--- src/rtl/traffic_display.sv ---
`default_nettype none
// traffic_display: renders the controller's countdown on a 3-digit multiplexed
// 7-segment display plus lamp LEDs; binary-to-BCD is serial double-dabble.
module traffic_display #(
  parameter int SCAN_DIV = 1000
) (
  input  logic       clk,
  input  logic       rst_n,
  input  logic [7:0] timee,
  input  logic [1:0] light,
  output logic [6:0] seg,
  output logic [2:0] an,
  output logic       led_green,
  output logic       led_yellow,
  output logic       led_red,
  output logic       err
);

  localparam int         CW    = (SCAN_DIV > 1) ? $clog2(SCAN_DIV) : 1;
  localparam logic [6:0] SEG_E = 7'b1111001;

  typedef enum logic [1:0] {
    S_IDLE = 2'd0,
    S_CONV = 2'd1,
    S_LOAD = 2'd2
  } state_t;

  state_t      r_state, w_state_nxt;
  logic        r_init, w_init_nxt;
  logic [7:0]  r_last_val, w_last_nxt;
  logic [19:0] r_sh, w_sh_nxt, w_adj;
  logic [2:0]  r_cnt, w_cnt_nxt;
  logic [3:0]  r_hund, r_tens, r_ones;
  logic [3:0]  w_hund_nxt, w_tens_nxt, w_ones_nxt;
  logic [CW-1:0] r_scan;
  logic [1:0]  r_digit;
  logic        w_scan_wrap;
  logic [3:0]  w_dval;
  logic        w_blank;
  logic [6:0]  w_pat, w_seg_nxt;
  logic [2:0]  w_an_nxt;

  always_ff @(posedge clk or negedge rst_n) begin
    if (!rst_n) r_state <= S_IDLE;
    else        r_state <= w_state_nxt;
  end

  // Shift register layout: {hund[19:16], tens[15:12], ones[11:8], bin[7:0]}
  always_comb begin
    w_state_nxt = r_state;
    w_init_nxt  = r_init;
    w_last_nxt  = r_last_val;
    w_sh_nxt    = r_sh;
    w_cnt_nxt   = r_cnt;
    w_hund_nxt  = r_hund;
    w_tens_nxt  = r_tens;
    w_ones_nxt  = r_ones;
    w_adj       = r_sh;
    if (r_sh[11:8]  >= 4'd5) w_adj[11:8]  = r_sh[11:8]  + 4'd3;
    if (r_sh[15:12] >= 4'd5) w_adj[15:12] = r_sh[15:12] + 4'd3;
    if (r_sh[19:16] >= 4'd5) w_adj[19:16] = r_sh[19:16] + 4'd3;
    case (r_state)
      S_IDLE: begin
        if (r_init || (timee != r_last_val)) begin
          w_sh_nxt    = {12'd0, timee};
          w_last_nxt  = timee;
          w_init_nxt  = 1'b0;
          w_cnt_nxt   = 3'd0;
          w_state_nxt = S_CONV;
        end
      end
      S_CONV: begin
        w_sh_nxt  = w_adj << 1;
        w_cnt_nxt = r_cnt + 3'd1;
        if (r_cnt == 3'd7) w_state_nxt = S_LOAD;
      end
      S_LOAD: begin
        w_hund_nxt  = r_sh[19:16];
        w_tens_nxt  = r_sh[15:12];
        w_ones_nxt  = r_sh[11:8];
        w_state_nxt = S_IDLE;
      end
      default: w_state_nxt = S_IDLE;
    endcase
  end

  assign w_scan_wrap = (r_scan == CW'(SCAN_DIV - 1));

  always_comb begin
    w_dval   = r_ones;
    w_blank  = 1'b0;
    w_an_nxt = 3'b001;
    case (r_digit)
      2'd1: begin
        w_dval   = r_tens;
        w_blank  = (r_hund == 4'd0) && (r_tens == 4'd0);
        w_an_nxt = 3'b010;
      end
      2'd2: begin
        w_dval   = r_hund;
        w_blank  = (r_hund == 4'd0);
        w_an_nxt = 3'b100;
      end
      default: ;
    endcase
    case (w_dval)
      4'd0:    w_pat = 7'b0111111;
      4'd1:    w_pat = 7'b0000110;
      4'd2:    w_pat = 7'b1011011;
      4'd3:    w_pat = 7'b1001111;
      4'd4:    w_pat = 7'b1100110;
      4'd5:    w_pat = 7'b1101101;
      4'd6:    w_pat = 7'b1111101;
      4'd7:    w_pat = 7'b0000111;
      4'd8:    w_pat = 7'b1111111;
      4'd9:    w_pat = 7'b1101111;
      default: w_pat = 7'b0000000;
    endcase
    if (light == 2'b11)  w_seg_nxt = SEG_E;
    else if (w_blank)    w_seg_nxt = 7'b0000000;
    else                 w_seg_nxt = w_pat;
  end

  always_ff @(posedge clk or negedge rst_n) begin
    if (!rst_n) begin
      r_init     <= 1'b1;
      r_last_val <= '0;
      r_sh       <= '0;
      r_cnt      <= '0;
      r_hund     <= '0;
      r_tens     <= '0;
      r_ones     <= '0;
      r_scan     <= '0;
      r_digit    <= '0;
      seg        <= '0;
      an         <= '0;
      led_green  <= 1'b0;
      led_yellow <= 1'b0;
      led_red    <= 1'b0;
      err        <= 1'b0;
    end else begin
      r_init     <= w_init_nxt;
      r_last_val <= w_last_nxt;
      r_sh       <= w_sh_nxt;
      r_cnt      <= w_cnt_nxt;
      r_hund     <= w_hund_nxt;
      r_tens     <= w_tens_nxt;
      r_ones     <= w_ones_nxt;
      r_scan     <= w_scan_wrap ? '0 : r_scan + CW'(1);
      if (w_scan_wrap) r_digit <= (r_digit == 2'd2) ? 2'd0 : r_digit + 2'd1;
      // an and seg both derive from r_digit, so they always switch together
      seg        <= w_seg_nxt;
      an         <= w_an_nxt;
      led_green  <= (light == 2'b00);
      led_yellow <= (light == 2'b01);
      led_red    <= (light == 2'b10);
      err        <= (light == 2'b11);
    end
  end

endmodule
`default_nettype wire

--- config.mk ---
export PLATFORM = ihp-sg13g2
export DESIGN_NAME = traffic_display
export DESIGN_NICKNAME = d
export VERILOG_FILES = /design/src/rtl/traffic_display.sv
export SDC_FILE = /design/constraint.sdc
export NUM_CORES = 1
export LEC_CHECK = 0
export BUFFER_PORTS_ARGS = -buffer_cell sg13g2_buf_2
export CORE_AREA = 35 35 164 128
export CTS_CLUSTER_SIZE = 4
export DETAILED_ROUTE_END_ITERATION = 8
export DIE_AREA = 0 0 199 163
export MAX_ROUTING_LAYER = Metal4
export PLACE_DENSITY = 0.78
export SETUP_SLACK_MARGIN = 0.5
export SLEW_MARGIN = 0
export SYNTH_ARGS = -nofsm -noshare
export SYNTH_HDL_FRONTEND = slang
export SYNTH_SLANG_ARGS = --single-unit
--- constraint.sdc ---
create_clock -name clk -period 1.3 [get_ports clk]
set_input_delay 0.195 -clock clk [delete_from_list [all_inputs] [get_ports clk]]
set_output_delay 0.195 -clock clk [all_outputs]
set_load 0.02 [all_outputs]
==> results.ini, run 1 <==
[die]
die_y_um=163
initial_core_util=0.556
core_um2=11200
die_area_um2=32400
ios=26
tapCellCount=0
chipWidth_um=199
rows=23

[power_and_ir_drop]
internal-power_mw=6.08
p_total_mw=7.99
ir_worst_vdd_mv=11.8
combPwrFrac=0.256
seqPwrFrac=0.540
power_switching_mw=1.92
p_leak_nw=278
switching_share=0.240
clkPwrFrac=0.204
powerDensity_nw_per_um2=1020

[detailed_routing]
drtAntennaViolNets=0
wl_um=10600
wl_per_cell_um=24.8
vias=2597
via_per_inst=6.05
drc_errors=0
drtIter0Drc=163
dr.pass1.iters=4

[synthesis]
synth_top_area_share=0.568
synth.ff_latch_count=72
yosys_warnings=1
postSynthAreaPerCell_um2=19.6
synth_fp_nets=329
yosys.area.top_type=dfrbpq_1
postSynthCellCount=317
yosys.cell_count.top_type=dfrbpq_1
synth_area_leaders=dfrbpq_1 57%, mux2_1 13%, o21ai_1 5.7%
yosys_most_used_dff=dfrbpq_1
synth_commonest_cells=72 x dfrbpq_1, 46 x mux2_1, 39 x o21ai_1
syn_area_um2=6210
ys_seq_area_frac=0.568
yosysUniqueCellTypes=29

[global_routing]
use_metal2=0.113
antenna_found_initial=0
grt_pass1_wl_um=16500
grt_use_metal4=0
grt_pass1_vias=2590
use_metal3=0.0698
grt_max_degree=17
globalRouteTotalUtil=0.0618
grt_most_used_layer=Metal2
grt.overflow.total=0

[timing]
fin_skew_ns=0.00626
timing.final.max_slew_violations=0
tightest_slew_ns=0.215
setup_violations=0
relSlewSlack=0.914
max_freq_ghz=0.888
rsz0062_at_grt=true
min_period_over_period=0.866
period_needed_ns=1.13
hold_slack_ns=0.0495
setup_tns_ns=0
drv_fanout=1
finalHoldViolCount=0

[setup_path]
cp.arrival_ns=1.33
path_class=reg2reg
worst-path-max-fanout=7
startpoint_type=flip-flop
path_buf_inv=1
crit_family=multiplexers
end_kind=flip-flop
critPathSlowestCell=dfrbpq_2
cp.required_ns=1.51
cp_cell_sequence=buf_2 -> mux2_1 -> mux2_2 -> or4_1 -> a21oi_2 -> o21ai_1
slowest_delay_ns=0.23

[cts]
cts.sinks=72
cts_tree=done
root_buffer=buf_4
clkSlewWorstSetupHoldPaths_ns=0.03
clk_path_buf_depth=2
ctsHtreeMaxLevel=4
cts_buffers=17
clk_latency_ns=0.33

[outcome]
status=finished with violations
violations=fanout limit

[final_layout]
nFillCells=468
nNetsFinal=428
syn_to_final_growth_pct=26.0
regArea_um2=3570
diodes=0
multiInputGateArea_um2=2550
drive_gt1_frac=0.249

[placed_design]
portBuffers=25
gp_congestion=0.626
hpwl_um=7200

[run]
drv_cap=0

[hold_path]
min_path_type=in2reg

[cells in the final DEF, fill, tap and decap left out, types with 3 or more instances in the layout]
cell type  instances
a21o_1             4
a21oi_1            4
a21oi_2            3
buf_1             50
buf_2             18
buf_4              6
buf_8             38
dfrbpq_1          51
dfrbpq_2          21
inv_1             29
mux2_1            43
mux2_2             4
nand2_1           19
nand2b_1           8
nand3_1            6
nand4_1            3
nor2_1            18
nor2_2             4
nor2b_1            3
nor3_1             8
nor4_1             3
o21ai_1           39
or2_1              3
or4_1              3
xnor2_1           14
xor2_1             5
[area by class of cell]
cell class	instances	share of cell area
clock buffers	24	0.0566
multi-input cells	213	0.326
clock inverters	8	0.00556
inverters	22	0.0155
flip-flops and latches	72	0.455
repair buffers	90	0.140
[kinds of logic (layout without fill, tap and decap cells)]
kind of cell | after synthesis | after routing | synth area share
AND/OR/NAND/NOR | 94 | 94 | 0.135
buffers and inverters | 32 | 144 | 0.0345
AO/OA/AOI/OAI | 53 | 53 | 0.0812
flip-flops | 72 | 72 | 0.568
multiplexers | 47 | 47 | 0.138
XOR/XNOR | 19 | 19 | 0.0444
[repair_timing]
item                                    4_1_cts  5_1_grt
setup buffers                                23       10
resized for setup                            51       17
pin swaps                                    14       10
hold buffers                                  2        0
endpoints found under the setup margin       74       73
endpoints found under the hold margin         3        0
[worst paths after layout]
path | start | end | slack (ns) | depth (start not counted)
worst max register to register | r_digit[1]$_DFFE_PN0P_ | seg[3]$_DFF_PN0_ | 0.17 | 6
min in group asynchronous | rst_n | err$_DFF_PN0_ | 0.11 | 1
worst min-delay path | timee[0] | r_sh[0]$_DFFE_PN0P_ | 0.05 | 3
worst min register to register | r_sh[7]$_DFFE_PN0P_ | r_sh[8]$_DFFE_PN0P_ | 0.31 | 2
worst max-delay path | r_digit[1]$_DFFE_PN0P_ | seg[3]$_DFF_PN0_ | 0.17 | 6
max in group asynchronous | rst_n | r_last_val[3]$_DFFE_PN0P_ | 0.83 | 3
[metrics by stage]
stage,cells,area (um2),util,setup WS (ns)
after floorplan,317,6290,-,0.279
after global placement,362,6620,0.592,0.117
after detailed placement,362,6620,0.592,0.0629
after CTS,419,7680,0.686,0.200
after global routing,429,7830,0.700,0.127
final,429,7830,0.700,0.174
[tightest hold or removal path, stage by stage]
cell and delay [ns]:
buf_2 0.07, nand3_1 0.04, o21ai_1 0.04
[metal layers]
metal   part of all wire  up-vias  routed length [um]
Metal1                 -     1357                   -
Metal3              0.43       77                4570
Metal2              0.53     1163                5640
Metal5                 0        -                   0
Metal4             0.038        0                 404
[flip-flops by register name (all words and copies together), names as in the netlist, 4 cells and up]
name and count:
r_sh 20, r_scan 10, r_last_val 8, seg 7
r_hund 4, r_ones 4, r_tens 4
[power by group through the flow]
stage / clock network, mW / registers (mW) / logic [mW]
after floorplan: 0 / 4.23 / 1.32
after global placement: 0 / 4.27 / 1.67
after detailed placement: 0 / 4.29 / 1.73
after CTS: 1.64 / 4.30 / 1.99
after global routing: 1.75 / 4.37 / 2.22
final: 1.63 / 4.31 / 2.05
Power figures use the tool's default switching activity.
==> inputs of run 2 (changes only) <==
==> constraint.sdc (replaced) <==
create_clock -name clk -period 1.4 [get_ports clk]
set_input_delay 0.21 -clock clk [delete_from_list [all_inputs] [get_ports clk]]
set_output_delay 0.21 -clock clk [all_outputs]
set_load 0.02 [all_outputs]
==> results.ini, run 2 (synthesized netlist as in run 1, its figures left out) <==
[outcome]
status=finished with violations  ; unchanged
violations=fanout limit  ; unchanged

[global_routing]
grt_max_degree=17  ; unchanged
grt.overflow.total=0  ; unchanged
grt_pass1_vias=2754  ; was 2590
antenna_found_initial=0  ; unchanged
globalRouteTotalUtil=0.0633  ; was 0.0618
grt_pass1_wl_um=17000  ; was 16500 um

[detailed_routing]
wl_um=11000  ; was 10600 um
drt-metal2-wl_um=5990  ; was 5640 um
drtIter0Drc=108  ; was 163
vias=2645  ; was 2597
drtAntennaViolNets=0  ; unchanged
via_per_inst=6.19  ; was 6.05
wl_metal3_um=4760  ; was 4570 um
route.metal4.wl_um=281  ; was 404 um
dr.pass1.iters=4  ; unchanged
drc_errors=0  ; unchanged
wl_per_cell_um=25.8  ; was 24.8 um

[final_layout]
diodes=0  ; unchanged
largest_reg_flops=20  ; unchanged
final_common_cell=dfrbpq_1  ; unchanged
reg_top3=r_sh (20), r_scan (10), r_last_val (8)  ; unchanged
drive_gt1_frac=0.246  ; was 0.249
top_register=r_sh  ; unchanged
final_cell_mix=59 x dfrbpq_1, 44 x mux2_1, 43 x buf_1  ; was 51 x dfrbpq_1, 50 x buf_1, 43 x mux2_1
syn_to_final_growth_pct=22.4  ; was 26.0%
finish.instance_area_um2=7610  ; was 7830 um2
instances_no_fill=427  ; was 429
nNetsFinal=426  ; was 428

[die]
die_y_um=163  ; unchanged
initial_core_util=0.556  ; unchanged
rows=23  ; unchanged
die_area_um2=32400  ; unchanged
tapCellCount=0  ; unchanged
chipWidth_um=199  ; unchanged
ios=26  ; unchanged
core_um2=11200  ; unchanged

[cts]
clk_latency_ns=0.33  ; about the same
clk_path_buf_depth=2  ; unchanged
root_buffer=buf_4  ; unchanged
ctsHtreeMaxLevel=4  ; unchanged
cts_tree=done  ; unchanged
clkSlewWorstSetupHoldPaths_ns=0.03  ; about the same
cts.sinks=72  ; unchanged
cts_buffers=17  ; unchanged

[run]
drv_cap=0  ; unchanged

[timing]
setup_tns_ns=0  ; unchanged
drv_fanout=1  ; unchanged
relSlewSlack=0.915  ; was 0.914
rsz0062_at_grt=true  ; unchanged
setup_violations=0  ; unchanged
setup_ws_ns=0.268  ; was 0.174 ns
tightest_slew_ns=0.213  ; was 0.215 ns
min_period_over_period=0.809  ; was 0.866
fin_skew_ns=0.00565  ; was 0.00626 ns
finalHoldViolCount=0  ; unchanged
max_freq_ghz=0.883  ; was 0.888 GHz
timing.final.max_slew_violations=0  ; unchanged
period_needed_ns=1.13  ; about the same

[setup_path]
critPathSlowestCell=dfrbpq_2  ; unchanged
cp.arrival_ns=1.34  ; was 1.33 ns
cp_cell_sequence=buf_8 -> mux2_1 -> mux2_2 -> buf_4 -> o21ai_1 -> nand2_1 -> a21oi_2  ; was buf_2 -> mux2_1 -> mux2_2 -> or4_1 -> a21oi_2 -> o21ai_1
slowest_delay_ns=0.22  ; was 0.23 ns
end_kind=flip-flop  ; unchanged
crit_family=multiplexers  ; unchanged
path_buf_inv=2  ; was 1
path_class=reg2reg  ; unchanged
rrSetupSlack_ns=0.27  ; was 0.17 ns
worst-path-max-fanout=6  ; was 7
startpoint_type=flip-flop  ; unchanged
cp.required_ns=1.61  ; was 1.51 ns

[hold_path]
min_path_type=in2reg  ; unchanged

[placed_design]
dp_cells=359  ; was 362
gp_congestion=0.590  ; was 0.626
dp_slack_ns=0.168  ; was 0.0629 ns
hpwl_um=7240  ; was 7200 um
placedInstanceArea_um2=6580  ; was 6620 um2
portBuffers=25  ; unchanged

[power_and_ir_drop]
p_total_mw=7.36  ; was 7.99 mW
ir_worst_vdd_mv=11.1  ; was 11.8 mV
powerDensity_nw_per_um2=968  ; was 1020 nW/um2
p_leak_nw=281  ; was 278 nW

-- run 2: cell count changes in the layout (fill, tap and decap cells not counted), sizes merged --
| cell | previous run | this run |
|---|---|---|
| buf | 112 | 111 |
| dlygate4sd3 | 2 | 1 |
-- run 2: repair_timing --
action | CTS | global route
endpoints found under the hold margin | 0 | 1
pin swaps | 13 | 9
setup buffers | 24 | 11
hold buffers | 0 | 1
endpoints found under the setup margin | 53 | 46
resized for setup | 34 | 18
-- run 2: cell type report --
| type | instances | area (um2) |
|---|---|---|
| Clock inverter | 8 | 43.5 |
| Multi-Input combinational cell | 213 | 2560 |
| Inverter | 22 | 125 |
| Fill cell | 503 | 3580 |
| Timing Repair Buffer | 88 | 884 |
| Clock buffer | 24 | 443 |
| Sequential cell | 72 | 3550 |
-- run 2: power by group --
group | switching [mW] | internal, mW
combinational | 0.892 | 0.995
sequential | 0.311 | 3.66
clock | 0.572 | 0.933
-- run 2: routing by layer --
layer | vias up | part of all wire | track usage
Metal1 | 1362 | - | -
Metal2 | 1223 | 0.54 | 0.115
Metal3 | 60 | 0.43 | 0.0719
Metal4 | 0 | 0.025 | 0
Metal5 | - | 0 | -
-- run 2: worst paths after layout --
check | from | depth (start not counted) | end
worst max-delay path | r_digit[1]$_DFFE_PN0P_ | 7 | seg[1]$_DFF_PN0_
worst min-delay path | light[0] | 2 | led_red$_DFF_PN0_
worst max register to register | r_digit[1]$_DFFE_PN0P_ | 7 | seg[1]$_DFF_PN0_
worst min register to register | r_sh[7]$_DFFE_PN0P_ | 2 | r_sh[8]$_DFFE_PN0P_
max in group asynchronous | rst_n | 3 | seg[0]$_DFF_PN0_
min in group asynchronous | rst_n | 1 | r_state[0]$_DFFE_PN0P_
-- run 2: stage by stage --
stage,utilization,hold slack (ns)
after global routing,0.680,0.00390
after global placement,0.588,0.251
after CTS,0.662,0.00281
final,0.680,0.0193
after detailed placement,0.588,0.252
after floorplan,-,0.243
-- run 2: worst reg2reg max path, stage delays in order, from the launching register on --
cell and delay, ns:
dfrbpq_2 0.22, buf_8 0.09, mux2_1 0.15, mux2_2 0.16, buf_4 0.10, o21ai_1 0.11, nand2_1 0.10, a21oi_2 0.07
==> inputs of run 3 (changes only) <==
--- a/config.mk
+++ b/config.mk
@@ -5,11 +5,12 @@
 export SDC_FILE = /design/constraint.sdc
 export NUM_CORES = 1
 export LEC_CHECK = 0
+export ABC_AREA = 1
 export BUFFER_PORTS_ARGS = -buffer_cell sg13g2_buf_2
-export CORE_AREA = 35 35 164 128
+export CORE_AREA = 35 35 165 129
 export CTS_CLUSTER_SIZE = 4
 export DETAILED_ROUTE_END_ITERATION = 8
-export DIE_AREA = 0 0 199 163
+export DIE_AREA = 0 0 200 164
 export MAX_ROUTING_LAYER = Metal4
 export PLACE_DENSITY = 0.78
 export SETUP_SLACK_MARGIN = 0.5
==> constraint.sdc (replaced) <==
create_clock -name clk -period 1.1 [get_ports clk]
set_input_delay 0.165 -clock clk [delete_from_list [all_inputs] [get_ports clk]]
set_output_delay 0.165 -clock clk [all_outputs]
set_load 0.02 [all_outputs]
==> results.ini, run 3 <==
[timing]
tightest_slew_ns=0.208  ; was 0.213 ns
fin_skew_ns=0.00706  ; was 0.00565 ns
setup_ws_ns=-0.0358  ; was 0.268 ns
period_needed_ns=1.14  ; was 1.13 ns
min_period_over_period=1.03  ; was 0.809
relSlewSlack=0.917  ; was 0.915
timing.final.max_slew_violations=0  ; unchanged
setup_violations=24  ; was 0
drv_fanout=1  ; unchanged
max_freq_ghz=0.880  ; was 0.883 GHz
rsz0062_at_grt=true  ; unchanged
finalHoldViolCount=0  ; unchanged

[final_layout]
largest_reg_flops=20  ; unchanged
syn_to_final_growth_pct=30.9  ; was 22.4%
finish.instance_area_um2=8260  ; was 7610 um2
final_common_cell=nand2_2  ; was dfrbpq_1
nNetsFinal=525  ; was 426
diodes=0  ; unchanged
final_cell_mix=61 x nand2_2, 56 x buf_1, 51 x nand2_1  ; was 59 x dfrbpq_1, 44 x mux2_1, 43 x buf_1
top_register=r_sh  ; unchanged
drive_gt1_frac=0.368  ; was 0.246
reg_top3=r_sh (20), r_scan (10), r_last_val (8)  ; unchanged
instances_no_fill=525  ; was 427

[detailed_routing]
vias=3017  ; was 2645
route.metal4.wl_um=247  ; was 281 um
drtAntennaViolNets=0  ; unchanged
wl_metal3_um=4940  ; was 4760 um
drc_errors=0  ; unchanged
wl_per_cell_um=22.4  ; was 25.8 um
drt-metal2-wl_um=6590  ; was 5990 um
via_per_inst=5.75  ; was 6.19
dr.pass1.iters=4  ; unchanged
wl_um=11800  ; was 11000 um
drtIter0Drc=137  ; was 108

[cts]
root_buffer=buf_4  ; unchanged
cts_buffers=17  ; unchanged
cts_tree=done  ; unchanged
clk_latency_ns=0.34  ; was 0.33 ns
clk_path_buf_depth=2  ; unchanged
cts.sinks=72  ; unchanged
clkSlewWorstSetupHoldPaths_ns=0.03  ; about the same
ctsHtreeMaxLevel=4  ; unchanged

[placed_design]
placedInstanceArea_um2=6920  ; was 6580 um2
dp_slack_ns=-0.0501  ; was 0.168 ns
dp_cells=457  ; was 359
hpwl_um=8270  ; was 7240 um
portBuffers=25  ; unchanged
gp_congestion=0.599  ; was 0.590

[die]
rows=24  ; was 23
core_um2=11800  ; was 11200 um2
chipWidth_um=200  ; was 199 um
die_area_um2=32800  ; was 32400 um2
tapCellCount=0  ; unchanged
die_y_um=164  ; was 163 um
initial_core_util=0.537  ; was 0.556
ios=26  ; unchanged

[global_routing]
grt.overflow.total=0  ; unchanged
grt_pass1_wl_um=18300  ; was 17000 um
globalRouteTotalUtil=0.0673  ; was 0.0633
grt_max_degree=17  ; unchanged
antenna_found_initial=0  ; unchanged
grt_pass1_vias=3120  ; was 2754

[power_and_ir_drop]
ir_worst_vdd_mv=23.2  ; was 11.1 mV
p_total_mw=9.72  ; was 7.36 mW
powerDensity_nw_per_um2=1180  ; was 968 nW/um2
p_leak_nw=286  ; was 281 nW

[outcome]
status=finished with violations  ; unchanged
violations=fanout limit, setup timing  ; was fanout limit

[synthesis]
synth.ff_latch_count=72  ; unchanged
syn_area_um2=6310  ; was 6210 um2
postSynthCellCount=402  ; was 317
yosys_most_used_dff=dfrbpq_1  ; unchanged
yosys.cell_count.top_type=nand2_1  ; was dfrbpq_1
yosys_warnings=1  ; unchanged
postSynthAreaPerCell_um2=15.7  ; was 19.6 um2
yosysUniqueCellTypes=31  ; was 29
synth_commonest_cells=100 x nand2_1, 72 x dfrbpq_1, 40 x nor2_1  ; was 72 x dfrbpq_1, 46 x mux2_1, 39 x o21ai_1
yosys.area.top_type=dfrbpq_1  ; unchanged
synth_top_area_share=0.559  ; was 0.568
synth_area_leaders=dfrbpq_1 56%, nand2_1 12%, o21ai_1 5.0%  ; was dfrbpq_1 57%, mux2_1 13%, o21ai_1 5.7%
synth_fp_nets=414  ; was 329
ys_seq_area_frac=0.559  ; was 0.568

[setup_path]
startpoint_type=flip-flop  ; unchanged
worst-path-max-fanout=8  ; was 6
cp.required_ns=1.32  ; was 1.61 ns
cp.arrival_ns=1.35  ; was 1.34 ns
path_class=reg2reg  ; unchanged
end_kind=flip-flop  ; unchanged

[hold_path]
min_path_type=in2reg  ; unchanged

[run]
drv_cap=0  ; unchanged

==> run 3: worst paths after layout <==
check | from | endpoint | slack (ns) | cells past startpoint
min in group asynchronous | rst_n | r_scan[1]$_DFF_PN0_ | 0.10 | 1
worst max-delay path | r_last_val[2]$_DFFE_PN0P_ | r_sh[16]$_DFFE_PN0P_ | -0.04 | 8
worst max register to register | r_last_val[2]$_DFFE_PN0P_ | r_sh[16]$_DFFE_PN0P_ | -0.04 | 8
worst min-delay path | timee[1] | r_last_val[1]$_DFFE_PN0P_ | 0.02 | 3
worst min register to register | r_scan[0]$_DFF_PN0_ | r_scan[0]$_DFF_PN0_ | 0.26 | 1
max in group asynchronous | rst_n | an[2]$_DFF_PN0_ | 0.68 | 3
==> run 3: timing repair <==
action | in CTS | in global routing
pin swaps | 6 | 12
setup buffers | 18 | 17
endpoints found under the hold margin | 3 | 0
hold buffers | 2 | 0
gates resized for setup | 59 | 46
endpoints found under the setup margin | 76 | 77
==> run 3: where the power goes <==
| part | internal, mW | switching, mW | total, mW |
|---|---|---|---|
| clock | 1.18 | 0.716 | 1.89 |
| sequential | 4.67 | 0.390 | 5.06 |
| combinational | 1.32 | 1.44 | 2.77 |
| total | 7.17 | 2.55 | 9.72 |
==> run 3: layout make-up <==
cell class	instances	area, um2
Clock buffer	23	435
Clock inverter	8	43.5
Fill cell	527	3500
Inverter	43	279
Multi-Input combinational cell	279	2730
Sequential cell	72	3570
Timing Repair Buffer	100	1200
==> run 3: cell families after synthesis <==
group	count (synthesis)	synth area share
AOI/OAI and AO/OA	54	0.0808
xor gates and xnor gates	9	0.0207
buffers and inverters	51	0.0552
DFF	72	0.559
muxes	1	0.00288
and+or+nand+nor	215	0.281
==> run 3: critical path, cell delays in order (launching register included) <==
cell	delay, ns
dfrbpq_1	0.20
nand2_1	0.05
nand3_1	0.12
nor4_2	0.16
nand3_1	0.15
nand2_2	0.13
buf_8	0.12
nand2_2	0.06
nand2_2	0.03
==> run 3: metrics by stage <==
stage,TNS (ns),hold WS (ns),util
CTS,0,0.00348,0.676
detailed placement,-0.479,0.253,0.589
global placement,-0.131,0.250,0.589
floorplan,0,0.218,-
finish,-0.395,0.0218,0.702
global route,-2.83,0.00436,0.702
==> run 3: routing by layer <==
| layer | global-route usage | part of all wire | up-vias |
|---|---|---|---|
| Metal5 | - | 0 | - |
| Metal4 | 0 | 0.021 | 0 |
| Metal3 | 0.0763 | 0.42 | 50 |
| Metal2 | 0.123 | 0.56 | 1395 |
| Metal1 | - | - | 1572 |
